===== src/rtl/cdc_fifo_pkg.sv =====
// Shared constants for the CDC FIFO read-side output stage.
package cdc_fifo_pkg;

  localparam int unsigned DATA_WIDTH_DEF = 8;
  localparam int unsigned BUF_DEPTH      = 2;
  localparam int unsigned COUNT_W        = $clog2(BUF_DEPTH + 1);
  localparam int unsigned PTR_W          = 1;

endpackage


===== src/rtl/cdc_fifo_skid_buffer.sv =====
// Two-entry registered FIFO that absorbs in-flight memory words while the consumer stalls.
module cdc_fifo_skid_buffer
  import cdc_fifo_pkg::*;
#(
  parameter int unsigned DATA_WIDTH = DATA_WIDTH_DEF
) (
  input  logic                  clock,
  input  logic                  reset,
  input  logic                  i_push,
  input  logic [DATA_WIDTH-1:0] i_push_data,
  input  logic                  i_pop,
  output logic [DATA_WIDTH-1:0] o_data,
  output logic                  o_valid,
  output logic [COUNT_W-1:0]    o_count
);

  logic [DATA_WIDTH-1:0] r_mem [BUF_DEPTH];
  logic [PTR_W-1:0]      r_head;
  logic [PTR_W-1:0]      r_tail;
  logic [COUNT_W-1:0]    r_count;
  logic                  w_pop;

  // A pop is only honoured when a word is actually buffered.
  assign w_pop   = i_pop & o_valid;
  assign o_data  = r_mem[r_head];
  assign o_valid = (r_count != '0);
  assign o_count = r_count;

  always_ff @(posedge clock) begin
    if (reset) begin
      for (int i = 0; i < BUF_DEPTH; i++) begin
        r_mem[i] <= '0;
      end
      r_head  <= '0;
      r_tail  <= '0;
      r_count <= '0;
    end else begin
      if (i_push) begin
        r_mem[r_tail] <= i_push_data;
        r_tail        <= r_tail + PTR_W'(1);
      end
      if (w_pop) begin
        r_head <= r_head + PTR_W'(1);
      end
      r_count <= r_count + COUNT_W'(i_push) - COUNT_W'(w_pop);
    end
  end

endmodule


===== src/rtl/cdc_fifo_read_stream.sv =====
// Read-domain output stage: pops the FIFO storage and presents words as a valid/ready stream.
module cdc_fifo_read_stream
  import cdc_fifo_pkg::*;
#(
  parameter int unsigned DATA_WIDTH = DATA_WIDTH_DEF
) (
  input  logic                  clock,
  input  logic                  reset,
  input  logic                  empty,
  output logic                  increment,
  output logic                  mem_read_enable,
  input  logic [DATA_WIDTH-1:0] mem_read_data,
  output logic [DATA_WIDTH-1:0] out_data,
  output logic                  out_valid,
  input  logic                  out_ready,
  output logic [COUNT_W-1:0]    out_count
);

  localparam int unsigned LEVEL_W = COUNT_W + 1;

  logic               r_inflight;
  logic               w_drain;
  logic [LEVEL_W-1:0] w_level;

  // Occupancy after this edge, before any new pop; a pop is allowed only if it leaves room.
  assign w_drain         = out_valid & out_ready;
  assign w_level         = LEVEL_W'(out_count) + LEVEL_W'(r_inflight) - LEVEL_W'(w_drain);
  assign increment       = ~empty & ~reset & (w_level < LEVEL_W'(BUF_DEPTH));
  assign mem_read_enable = increment;

  // The memory port is registered, so the popped word appears one cycle later.
  always_ff @(posedge clock) begin
    if (reset) begin
      r_inflight <= 1'b0;
    end else begin
      r_inflight <= increment;
    end
  end

  cdc_fifo_skid_buffer #(
    .DATA_WIDTH(DATA_WIDTH)
  ) u_skid (
    .clock      (clock),
    .reset      (reset),
    .i_push     (r_inflight),
    .i_push_data(mem_read_data),
    .i_pop      (w_drain),
    .o_data     (out_data),
    .o_valid    (out_valid),
    .o_count    (out_count)
  );

endmodule

===== config.mk =====
export PLATFORM = asap7
export DESIGN_NAME = cdc_fifo_read_stream
export DESIGN_NICKNAME = d
export VERILOG_FILES = /design/src/rtl/cdc_fifo_pkg.sv /design/src/rtl/cdc_fifo_skid_buffer.sv /design/src/rtl/cdc_fifo_read_stream.sv
export SDC_FILE = /design/constraint.sdc
export NUM_CORES = 1
export LEC_CHECK = 0
export BUFFER_PORTS_ARGS = -buffer_cell BUFx2_ASAP7_75t_R
export CAP_MARGIN = 25
export CELL_PAD_IN_SITES_DETAIL_PLACEMENT = 0
export CELL_PAD_IN_SITES_GLOBAL_PLACEMENT = 1
export CORE_ASPECT_RATIO = 0.8
export CORE_UTILIZATION = 38
export CORNER = TC
export DETAILED_ROUTE_END_ITERATION = 6
export GPL_TIMING_DRIVEN = 0
export PLACE_DENSITY = 0.79
export SETUP_SLACK_MARGIN = 2.0
export SYNTH_ARGS = -nofsm -noshare
export SYNTH_HDL_FRONTEND = slang
export SYNTH_SLANG_ARGS = --single-unit

===== constraint.sdc =====
# times in ps, capacitances in fF
create_clock -name clock -period 500 [get_ports clock]
set_input_delay 75 -clock clock [delete_from_list [all_inputs] [get_ports clock]]
set_output_delay 75 -clock clock [all_outputs]
set_load 1 [all_outputs]

==> results.sh, run 1 <==
export IMPL_grt_max_degree=13
export IMPL_dp_cells=188
export IMPL_setup_viol=0
export IMPL_synth_seq_area_share=0.417
export IMPL_hold_buffers=0
export IMPL_place_area_sq_um=18.2
export IMPL_final_common_cell="BUFx2"
export IMPL_cp_required_ps=425
export IMPL_synth_cell_types=18
export IMPL_wl_m4_microns=23
export IMPL_worstSetupPathType="flip-flop to output pin"
export IMPL_ys_warn_count=1
export IMPL_maxCapViolations=0
export IMPL_rsz0062_at_grt="false"
export IMPL_syn_inst=125
export IMPL_wl_m2_microns=101
export IMPL_remaining_drc_errors=0
export IMPL_worst_pin_slew_ps=75.3
export IMPL_cts_made_buffers=3
export IMPL_cts_tree="done"
export IMPL_slew_limit_headroom=0.765
export IMPL_synthesis_nets=137
export IMPL_final_cell_mix="32 x BUFx2, 22 x DFFHQNx1, 21 x INVx1, 19 x NAND2x1, 17 x OA211x2"
export IMPL_vdd_drop_max_mv=1.40
export IMPL_core_area_sq_um=38.2
export IMPL_grt_pass1_vias=1009
export IMPL_cts_buffer_depth=2
export IMPL_avgSynthCellArea_sq_um=0.123
export IMPL_final_area_sq_um=18.6
export IMPL_h_tree_depth=1
export IMPL_ctsResizeCount=0
export IMPL_hold_class="input pin to flip-flop"
export IMPL_area_growth_synth_to_final_pct=20.6
export IMPL_rows=20
export IMPL_hold_viol=0
export IMPL_nets=165
export IMPL_cts_root_buf="BUFx2"
export IMPL_place_gp_congestion=0.466
export IMPL_die_h_microns=7.69
export IMPL_dr_total_vias=1092
export IMPL_ant_nets=0
export IMPL_diodes=0
export IMPL_fp_dieW_microns=9.12
export IMPL_wl_per_cell_microns=1.41
export IMPL_drive_gt1_frac=0.461
export IMPL_crit_top_cell="BUFx2"
export IMPL_max_stage_delay_ps=81
export IMPL_cts_setup_buffers=0
export IMPL_fin_crit_ps=327
export IMPL_fin_crit_sh=0.653
export IMPL_hpwl_microns=204
export IMPL_status="complete, no violations"
export IMPL_setup_tns_final_ps=0
export IMPL_wl_microns=270
export IMPL_drt_pass1_iter_count=2
export IMPL_instances_no_fill=192
export IMPL_p_per_area_nw_per_um2=5550
export IMPL_grt_use_total=0.0514
export IMPL_clkTransAtPathRegs_ps=36
export IMPL_portBuffers=23
export IMPL_path_buf_inv=2
export IMPL_p_total_mw=0.103
export IMPL_synth_seq_cells=22
export IMPL_cp_start_kind="flip-flop"
export IMPL_crit_family="flip-flops"
export IMPL_cp_max_fo=7
export IMPL_slowest_stage="DFFHQNx1"
export IMPL_slew_viol_final=0
export IMPL_overflow=0
export IMPL_start_util=0.403
export IMPL_drtIter0Drc=19
export IMPL_syn_cell_area_sq_um=15.4
export IMPL_crit_path_cell_trace="OA21x2 -> AO21x1 -> AND3x1 -> BUFx2 -> BUFx2"
export IMPL_wl_m3_microns=128
export IMPL_crit_path_end_kind="output pin"
export IMPL_grt_pass1_wl_microns=440
export IMPL_ios=25
export IMPL_via_per_inst=5.69
export IMPL_clock_skew_final_ps=3.62
export IMPL_holdWs_ps=43.1
export IMPL_worstSkewPairLatency_ps=48
export IMPL_crit_arrival_ps=252
export IMPL_max_freq_mhz=3060
export IMPL_clkSinkCount=22
export IMPL_dieArea_sq_um=70.1
export IMPL_p_leak_nw=17.3
==> worst register-to-register path, stage by stage (launching register included) <==
cell      delay, ps
DFFHQNx1         80
OR2x2            36
BUFx6f           23
BUFx12f          22
NAND2x1          11
OA211x2          27
==> flip-flops by register name (all words and copies together) (netlist names), named ones only <==
name and cells:
u_skid.r_mem 16, u_skid.o_count 2, r_inflight 1, u_skid.r_head 1
u_skid.r_tail 1
==> per-layer routing <==
metal | up-vias | share of wire | GRT usage
M6 | 0 | 0 | 0
M3 | 56 | 0.47 | 0.101
M7 | - | 0 | 0
M1 | 461 | - | -
M5 | 0 | 0.063 | 0.0237
M4 | 23 | 0.085 | 0.0196
M2 | 552 | 0.37 | 0.107
==> Yosys cell counts <==
master / n / area (sq um)
OR4x1: 1 / 0.102
NAND2x1: 19 / 1.66
NOR2x1: 3 / 0.262
OR3x1: 8 / 0.700
INVx1: 21 / 0.919
AND2x2: 2 / 0.175
DFFHQNx1: 22 / 6.42
BUFx6f: 1 / 0.146
OA211x2: 17 / 1.98
BUFx2: 6 / 0.437
OR2x2: 2 / 0.175
BUFx3: 2 / 0.175
AND3x1: 3 / 0.262
OAI21x1: 1 / 0.117
AO21x1: 3 / 0.262
OA21x2: 12 / 1.22
BUFx12f: 1 / 0.262
AOI21x1: 1 / 0.117
==> power by group <==
part	internal [mW]	switching [mW]	total, mW
Sequential	0.0551	0.00208	0.0572
Clock	0.00985	0.0156	0.0255
Combinational	0.0115	0.00881	0.0203
Total	0.0765	0.0265	0.103
==> final timing paths <==
path,endpoint,depth (start not counted),slack (ps),start
worst max-delay path,mem_read_enable,5,173,r_inflight
worst min-delay path,r_inflight,3,43,empty
worst max register to register,u_skid.r_mem[1][6],5,294,r_inflight
worst min register to register,flip-flop,2,73,u_skid.r_head
==> layout make-up <==
| cell class | instances | area, sq um |
|---|---|---|
| Timing Repair Buffer | 23 | 1.68 |
| Multi-Input combinational cell | 72 | 7.04 |
| Fill cell | 209 | 19.6 |
| Inverter | 21 | 0.919 |
| Buffer | 10 | 1.02 |
| Tap cell | 40 | 1.17 |
| Sequential cell | 22 | 6.42 |
| Clock buffer | 4 | 0.335 |
==> stage by stage <==
step / utilization / setup slack (ps)
2_1_floorplan: - / 234
3_3_place_gp: 0.477 / 208
3_5_place_dp: 0.477 / 207
4_1_cts: 0.486 / 171
5_1_grt: 0.486 / 163
6_report: 0.486 / 173
==> cell families (layout without fill, tap and decap cells) <==
| group | after synthesis | in the layout | synth area share |
|---|---|---|---|
| compound gates | 34 | 34 | 0.241 |
| buf+inv | 31 | 58 | 0.126 |
| flops | 22 | 22 | 0.417 |
| simple gates | 38 | 38 | 0.217 |
Note: power is estimated with default switching activity, not from simulation.
==> inputs of run 2 (changes only) <==
Settings changed: ABC_AREA set to 1, PLACE_DENSITY 0.79 to 0.78.
Clock period 500 ps to 325 ps, I/O delays scaled along.
==> run 2 against run 1 <==
Register-to-register slack got worse by 160 ps. Combinational power rose by 2%. Cell area fell by 3.5%. Worst setup slack got worse by 150 ps. First-iteration DRC count fell by 42%. Die area fell by 3.3%. Clock-buffer cell count fell by 1. Largest power group unchanged.
==> results.sh, run 2 <==
export IMPL_ys_top_cells_by_area="DFFHQNx1 44%, AO22x2 7.9%, AO22x1 7.1%"
export IMPL_slew_limit_headroom=0.750
export IMPL_fill_cells=207
export IMPL_wl_microns=244
export IMPL_synth_top_cell_area_share=0.436
export IMPL_max_freq_mhz=3300
export IMPL_synth_seq_area_share=0.436
export IMPL_multi_input_area_sq_um=7.00
export IMPL_final_setup_worst_slack_ps=22.0
export IMPL_synth_cell_types=22
export IMPL_wl_m4_microns=18
export IMPL_synth_commonest_cells="22 x DFFHQNx1, 17 x INVx1, 9 x AO21x1, 9 x NOR2x1"
export IMPL_drive_gt1_frac=0.436
export IMPL_dp_cells=169
export IMPL_crit_arrival_ps=254
export IMPL_ios=25
export IMPL_final_common_cell="BUFx2"
export IMPL_diodes=0
export IMPL_wl_m3_microns=116
export IMPL_clkSinkCount=22
export IMPL_synth_top_flop_cell="DFFHQNx1"
export IMPL_maxCapViolations=0
export IMPL_ctsResizeCount=0
export IMPL_drt_pass1_iter_count=3
export IMPL_regMostFlops="u_skid.r_mem"
export IMPL_rsz0062_at_grt="false"
export IMPL_path_buf_inv=3
export IMPL_holdWs_ps=9.54
export IMPL_min_delay_start="reset"
export IMPL_grt_use_total=0.0477
export IMPL_cp_start_kind="flip-flop"
export IMPL_syn_inst=105
export IMPL_instances_no_fill=173
export IMPL_crit_path_cell_trace="INVx4 -> NAND2x2 -> AOI21x1 -> NOR3x1 -> BUFx2 -> BUFx2"
export IMPL_avgSynthCellArea_sq_um=0.140
export IMPL_cts_setup_buffers=0
export IMPL_p_total_mw=0.143
export IMPL_worst_pin_slew_ps=80.0
export IMPL_rrSetupSlack_ps=133
export IMPL_largest_reg_flops=16
export IMPL_max_stage_delay_ps=90
export IMPL_vdd_drop_max_mv=2.51
export IMPL_synth_seq_cells=22
export IMPL_setup_tns_final_ps=0
export IMPL_slew_viol_final=0
export IMPL_ff2ff_path_depth=3
export IMPL_drtIter0Drc=11
export IMPL_place_gp_congestion=0.476
export IMPL_nets=146
export IMPL_cts_root_buf="BUFx2"
export IMPL_setup_viol=0
export IMPL_dr_total_vias=969
export IMPL_core_area_sq_um=37.3
export IMPL_cp_required_ps=276
export IMPL_grt_pass1_wl_microns=405
export IMPL_critPathCapture="mem_read_enable"
export IMPL_status="complete, no violations"
export IMPL_dp_slack_ps=79.4
export IMPL_hold_viol=0
export IMPL_grt_pass1_vias=994
export IMPL_start_util=0.395
export IMPL_grt_max_degree=14
export IMPL_seq_area_sq_um=6.42
export IMPL_top_layer_used="M5"
export IMPL_critical_path_depth=6
export IMPL_clkTransAtPathRegs_ps=36
export IMPL_cts_tree="done"
export IMPL_area_growth_synth_to_final_pct=21.8
export IMPL_ant_nets=0
export IMPL_wl_per_cell_microns=1.41
export IMPL_wl_m2_microns=96
export IMPL_r2r_start="r_inflight"
export IMPL_worstSkewPairLatency_ps=49
export IMPL_syn_cell_area_sq_um=14.7
export IMPL_hold_class="input pin to flip-flop"
export IMPL_remaining_drc_errors=0
export IMPL_hpwl_microns=194
export IMPL_cp_max_fo=4
export IMPL_async_flop_share=0
export IMPL_r2r_end="u_skid.r_mem[0][7]"
export IMPL_p_per_area_nw_per_um2=7970
export IMPL_crit_top_cell="BUFx2"
export IMPL_p_leak_nw=15.5
export IMPL_hold_path_depth=2
export IMPL_h_tree_depth=1
export IMPL_dieArea_sq_um=67.8
export IMPL_clock_skew_final_ps=6.06
export IMPL_portBuffers=24
export IMPL_ys_warn_count=1
export IMPL_via_per_inst=5.60
export IMPL_hold_buffers=0
export IMPL_rows=20
export IMPL_yosysMostFrequentCell="DFFHQNx1"
export IMPL_worstSetupPathType="flip-flop to output pin"
export IMPL_overflow=0
export IMPL_fin_crit_ps=303
export IMPL_die_h_microns=7.57
export IMPL_synthesis_nets=117
export IMPL_crit_family="flip-flops"
export IMPL_cts_made_buffers=3
export IMPL_cts_buffer_depth=2
export IMPL_startpoint="u_skid.o_count[0]"
export IMPL_final_cell_mix="28 x BUFx2, 22 x DFFHQNx1, 17 x INVx1, 9 x NOR2x1, 9 x AO21x1"
export IMPL_slowest_stage="DFFHQNx1"
export IMPL_synth_largest_area_cell="DFFHQNx1"
export IMPL_fin_crit_sh=0.932
export IMPL_crit_path_end_kind="output pin"
export IMPL_fp_dieW_microns=8.96
[run 2: kinds of logic after synthesis]
logic type | Yosys count | synth area share
AO/OA/AOI/OAI | 34 | 0.270
buffers and inverters | 25 | 0.0891
flip-flops | 22 | 0.436
AND/OR/NAND/NOR | 24 | 0.205
[run 2: final cells by class]
| class | count | share of cell area |
|---|---|---|
| Clock inverter | 1 | 0.00407 |
| Buffer | 3 | 0.0138 |
| Tap cell | 40 | 0.0650 |
| Inverter | 22 | 0.0593 |
| Multi-Input combinational cell | 58 | 0.390 |
| Sequential cell | 22 | 0.358 |
| Timing Repair Buffer | 24 | 0.0976 |
| Clock buffer | 3 | 0.0122 |
[run 2: layer usage]
layer / track usage / vias to the layer above
M1: - / 403
M3: 0.0915 / 44
M5: 0.0172 / 0
M7: 0 / -
M6: 0 / 0
M4: 0.0253 / 19
M2: 0.101 / 503
[run 2: where the power goes]
| group | switching, mW | internal, mW |
|---|---|---|
| logic | 0.0108 | 0.0101 |
| clock network | 0.0250 | 0.0109 |
| registers | 0.00246 | 0.0837 |
| total | 0.0382 | 0.105 |
[run 2: metrics by stage]
step	util	area, sq um
after floorplan	-	14.7
after global placement	0.473	17.6
after detailed placement	0.473	17.6
after CTS	0.480	17.9
after global routing	0.480	17.9
final	0.480	17.9
[run 2: how the worst min path moves through the flow]
| stage | end | slack (ps) |
|---|---|---|
| after floorplan | u_skid.o_count[0] | 43 |
| after global placement | u_skid.r_mem[0][7] | 65 |
| after detailed placement | u_skid.r_mem[0][7] | 66 |
| after CTS | u_skid.o_count[0] | 8 |
| after global routing | u_skid.r_mem[1][1] | 8 |
| final | u_skid.o_count[0] | 10 |
==> inputs of run 3 (changes only) <==
Settings changed: ABC_AREA 1 to unset, CORE_ASPECT_RATIO 0.8 to 1.4, SYNTH_HIERARCHICAL set to 1, SYNTH_MINIMUM_KEEP_SIZE set to 0.
==> run 3 against run 2 <==
Core utilization grew 1.8 points. Wire length grew 20%. Fmax decreased by 0.59%. Register-to-register slack worse by 51 ps. Combinational power increased by 110%. Worst setup slack worse by 1.8 ps. Clock power shrank 8.6%. Total power increased by 17%. First-iteration DRC count is the same. Critical path type unchanged.
==> results.sh, run 3 <==
export IMPL_dp_cells=196
export IMPL_p_total_mw=0.167
export IMPL_crit_path_cell_trace="NAND2x2 -> NAND2x2 -> AO21x1 -> NAND2x1 -> AND4x2 -> BUFx2"
export IMPL_worst_pin_slew_ps=67.3
export IMPL_p_leak_nw=17.6
export IMPL_synth_commonest_cells="22 x DFFHQNx1, 22 x NAND2x1, 16 x OA211x2, 13 x INVx1, 11 x OA21x2"
export IMPL_clkSinkCount=22
export IMPL_avgSynthCellArea_sq_um=0.129
export IMPL_hold_viol=0
export IMPL_core_area_sq_um=38.6
export IMPL_drt_pass1_iter_count=2
export IMPL_vdd_drop_max_mv=3.10
export IMPL_diodes=0
export IMPL_slew_viol_final=0
export IMPL_ant_nets=0
export IMPL_ys_warn_count=33
export IMPL_drtIter0Drc=11
export IMPL_startpoint="u_skid/o_count[1]"
export IMPL_busiest_layer="M3"
export IMPL_multi_input_area_sq_um=7.52
export IMPL_rows=27
export IMPL_grt_pass1_wl_microns=480
export IMPL_grt_pass1_vias=1135
export IMPL_area_growth_synth_to_final_pct=26.2
export IMPL_async_flop_share=0
export IMPL_synth_seq_area_share=0.421
export IMPL_worstSkewPairLatency_ps=47
export IMPL_rsz0062_at_grt="false"
export IMPL_dieArea_sq_um=69.8
export IMPL_pwr_share_comb=0.257
export IMPL_synth_largest_area_cell="DFFHQNx1"
export IMPL_via_per_inst=5.26
export IMPL_use_m3=0.119
export IMPL_hpwl_microns=222
export IMPL_fin_crit_sh=0.938
export IMPL_crit_family="simple AND/OR/NAND/NOR gates"
export IMPL_p_per_area_nw_per_um2=8660
export IMPL_cp_max_fo=4
export IMPL_maxCapViolations=0
export IMPL_synth_seq_cells=22
export IMPL_final_common_cell="BUFx2"
export IMPL_grtUsagem2=0.108
export IMPL_fill_cells=225
export IMPL_cp_start_kind="flip-flop"
export IMPL_final_setup_worst_slack_ps=20.2
export IMPL_dr_total_vias=1067
export IMPL_crit_top_cell="NAND2x2"
export IMPL_grt_use_total=0.0550
export IMPL_wl_microns=294
export IMPL_utilization=0.498
export IMPL_syn_inst=118
export IMPL_hold_buffers=0
export IMPL_largest_reg_flops=16
export IMPL_synth_top_flop_cell="DFFHQNx1"
export IMPL_crit_path_end_kind="output pin"
export IMPL_path_buf_inv=1
export IMPL_slew_limit_headroom=0.790
export IMPL_slowest_stage="DFFHQNx1"
export IMPL_nets=163
export IMPL_syn_cell_area_sq_um=15.2
export IMPL_crit_arrival_ps=256
export IMPL_min_delay_start="reset"
export IMPL_seq_power_share=0.545
export IMPL_overflow=0
export IMPL_final_cell_mix="32 x BUFx2, 22 x DFFHQNx1, 21 x NAND2x1, 16 x OA211x2"
export IMPL_intPower_mw=0.120
export IMPL_cts_made_buffers=3
export IMPL_hold_class="input pin to flip-flop"
export IMPL_instances_no_fill=203
export IMPL_wl_per_cell_microns=1.45
export IMPL_start_util=0.395
export IMPL_cp_required_ps=276
export IMPL_max_freq_mhz=3280
export IMPL_synthesis_nets=130
export IMPL_setup_tns_final_ps=0
export IMPL_ios=25
export IMPL_cts_buffer_depth=2
export IMPL_ys_top_cells_by_area="DFFHQNx1 42%, NAND2x1 13%, OA211x2 12%"
export IMPL_cts_tree="done"
export IMPL_place_gp_congestion=0.502
export IMPL_h_tree_depth=1
export IMPL_max_stage_delay_ps=70
export IMPL_cts_root_buf="BUFx2"
export IMPL_synth_top_cell_area_share=0.421
export IMPL_switchingPower_mw=0.0468
export IMPL_seq_area_sq_um=6.42
export IMPL_worstSetupPathType="flip-flop to output pin"
export IMPL_portBuffers=24
export IMPL_setup_viol=0
export IMPL_die_h_microns=9.49
export IMPL_remaining_drc_errors=0
export IMPL_power_share_switching=0.281
export IMPL_status="complete, no violations"
export IMPL_fp_dieW_microns=7.35
export IMPL_dp_slack_ps=43.8
export IMPL_drive_gt1_frac=0.517
export IMPL_r2r_start="u_skid/o_count[1]"
export IMPL_clock_skew_final_ps=3.69
export IMPL_synth_cell_types=22
export IMPL_clkTransAtPathRegs_ps=36
export IMPL_p_clk_frac=0.197
export IMPL_grt_max_degree=12
export IMPL_fin_crit_ps=305
export IMPL_regMostFlops="u_skid/r_mem"
export IMPL_grtUsagem4=0.0223
-- run 3: tightest hold or removal path: stages --
cell and delay (ps):
BUFx2 15, NOR2x1 10, AND4x2 17
-- run 3: worst paths after layout --
path | endpoint | slack, ps | depth (start not counted)
hold / removal | r_inflight | 23 | 3
setup / recovery | increment | 20 | 6
hold reg to reg | flip-flop | 73 | 2
setup reg to reg | u_skid/o_count[0] | 82 | 7
-- run 3: area by class of cell --
type | instances | share of cell area
Tap cell | 54 | 0.0819
Buffer | 6 | 0.0265
Multi-Input combinational cell | 74 | 0.391
Timing Repair Buffer | 29 | 0.114
Clock buffer | 3 | 0.0114
Sequential cell | 22 | 0.334
Inverter | 15 | 0.0417
-- run 3: power by group through the flow --
stage / registers [mW] / clock network (mW) / logic, mW
after CTS: 0.0908 / 0.0334 / 0.0426
after global routing: 0.0910 / 0.0350 / 0.0452
after floorplan: 0.0942 / 0 / 0.0301
after global placement: 0.0944 / 0 / 0.0403
after detailed placement: 0.0945 / 0 / 0.0409
final: 0.0908 / 0.0328 / 0.0429
-- run 3: per-stage QoR --
step                      hold WS (ps)  cell area, sq um
final                             22.7              19.2
after global routing              22.4              19.2
after CTS                         21.8              19.1
after detailed placement          75.0              18.6
after global placement            73.6              18.6
after floorplan                   60.3              15.2
-- run 3: cell families after synthesis --
| logic type | after synthesis | share of synthesized area |
|---|---|---|
| buffers and inverters | 22 | 0.0890 |
| AO/OA/AOI/OAI | 39 | 0.269 |
| AND/OR/NAND/NOR | 34 | 0.210 |
| XOR/XNOR | 1 | 0.0115 |
| flip-flops | 22 | 0.421 |
-- run 3: layer usage --
| layer | wire [microns] | up-vias | part of all wire |
|---|---|---|---|
| M6 | 0 | 0 | 0 |
| M7 | 0 | - | 0 |
| M5 | 8 | 0 | 0.027 |
| M1 | - | 458 | - |
| M3 | 155 | 39 | 0.53 |
| M4 | 23 | 11 | 0.078 |
| M2 | 108 | 559 | 0.37 |
-- run 3: timing repair --
item	CTS	global route
endpoints found under the setup margin	2	1
resized for setup	3	0
setup buffers	3	2
hold endpoints to repair	0	0
pin swaps	0	5
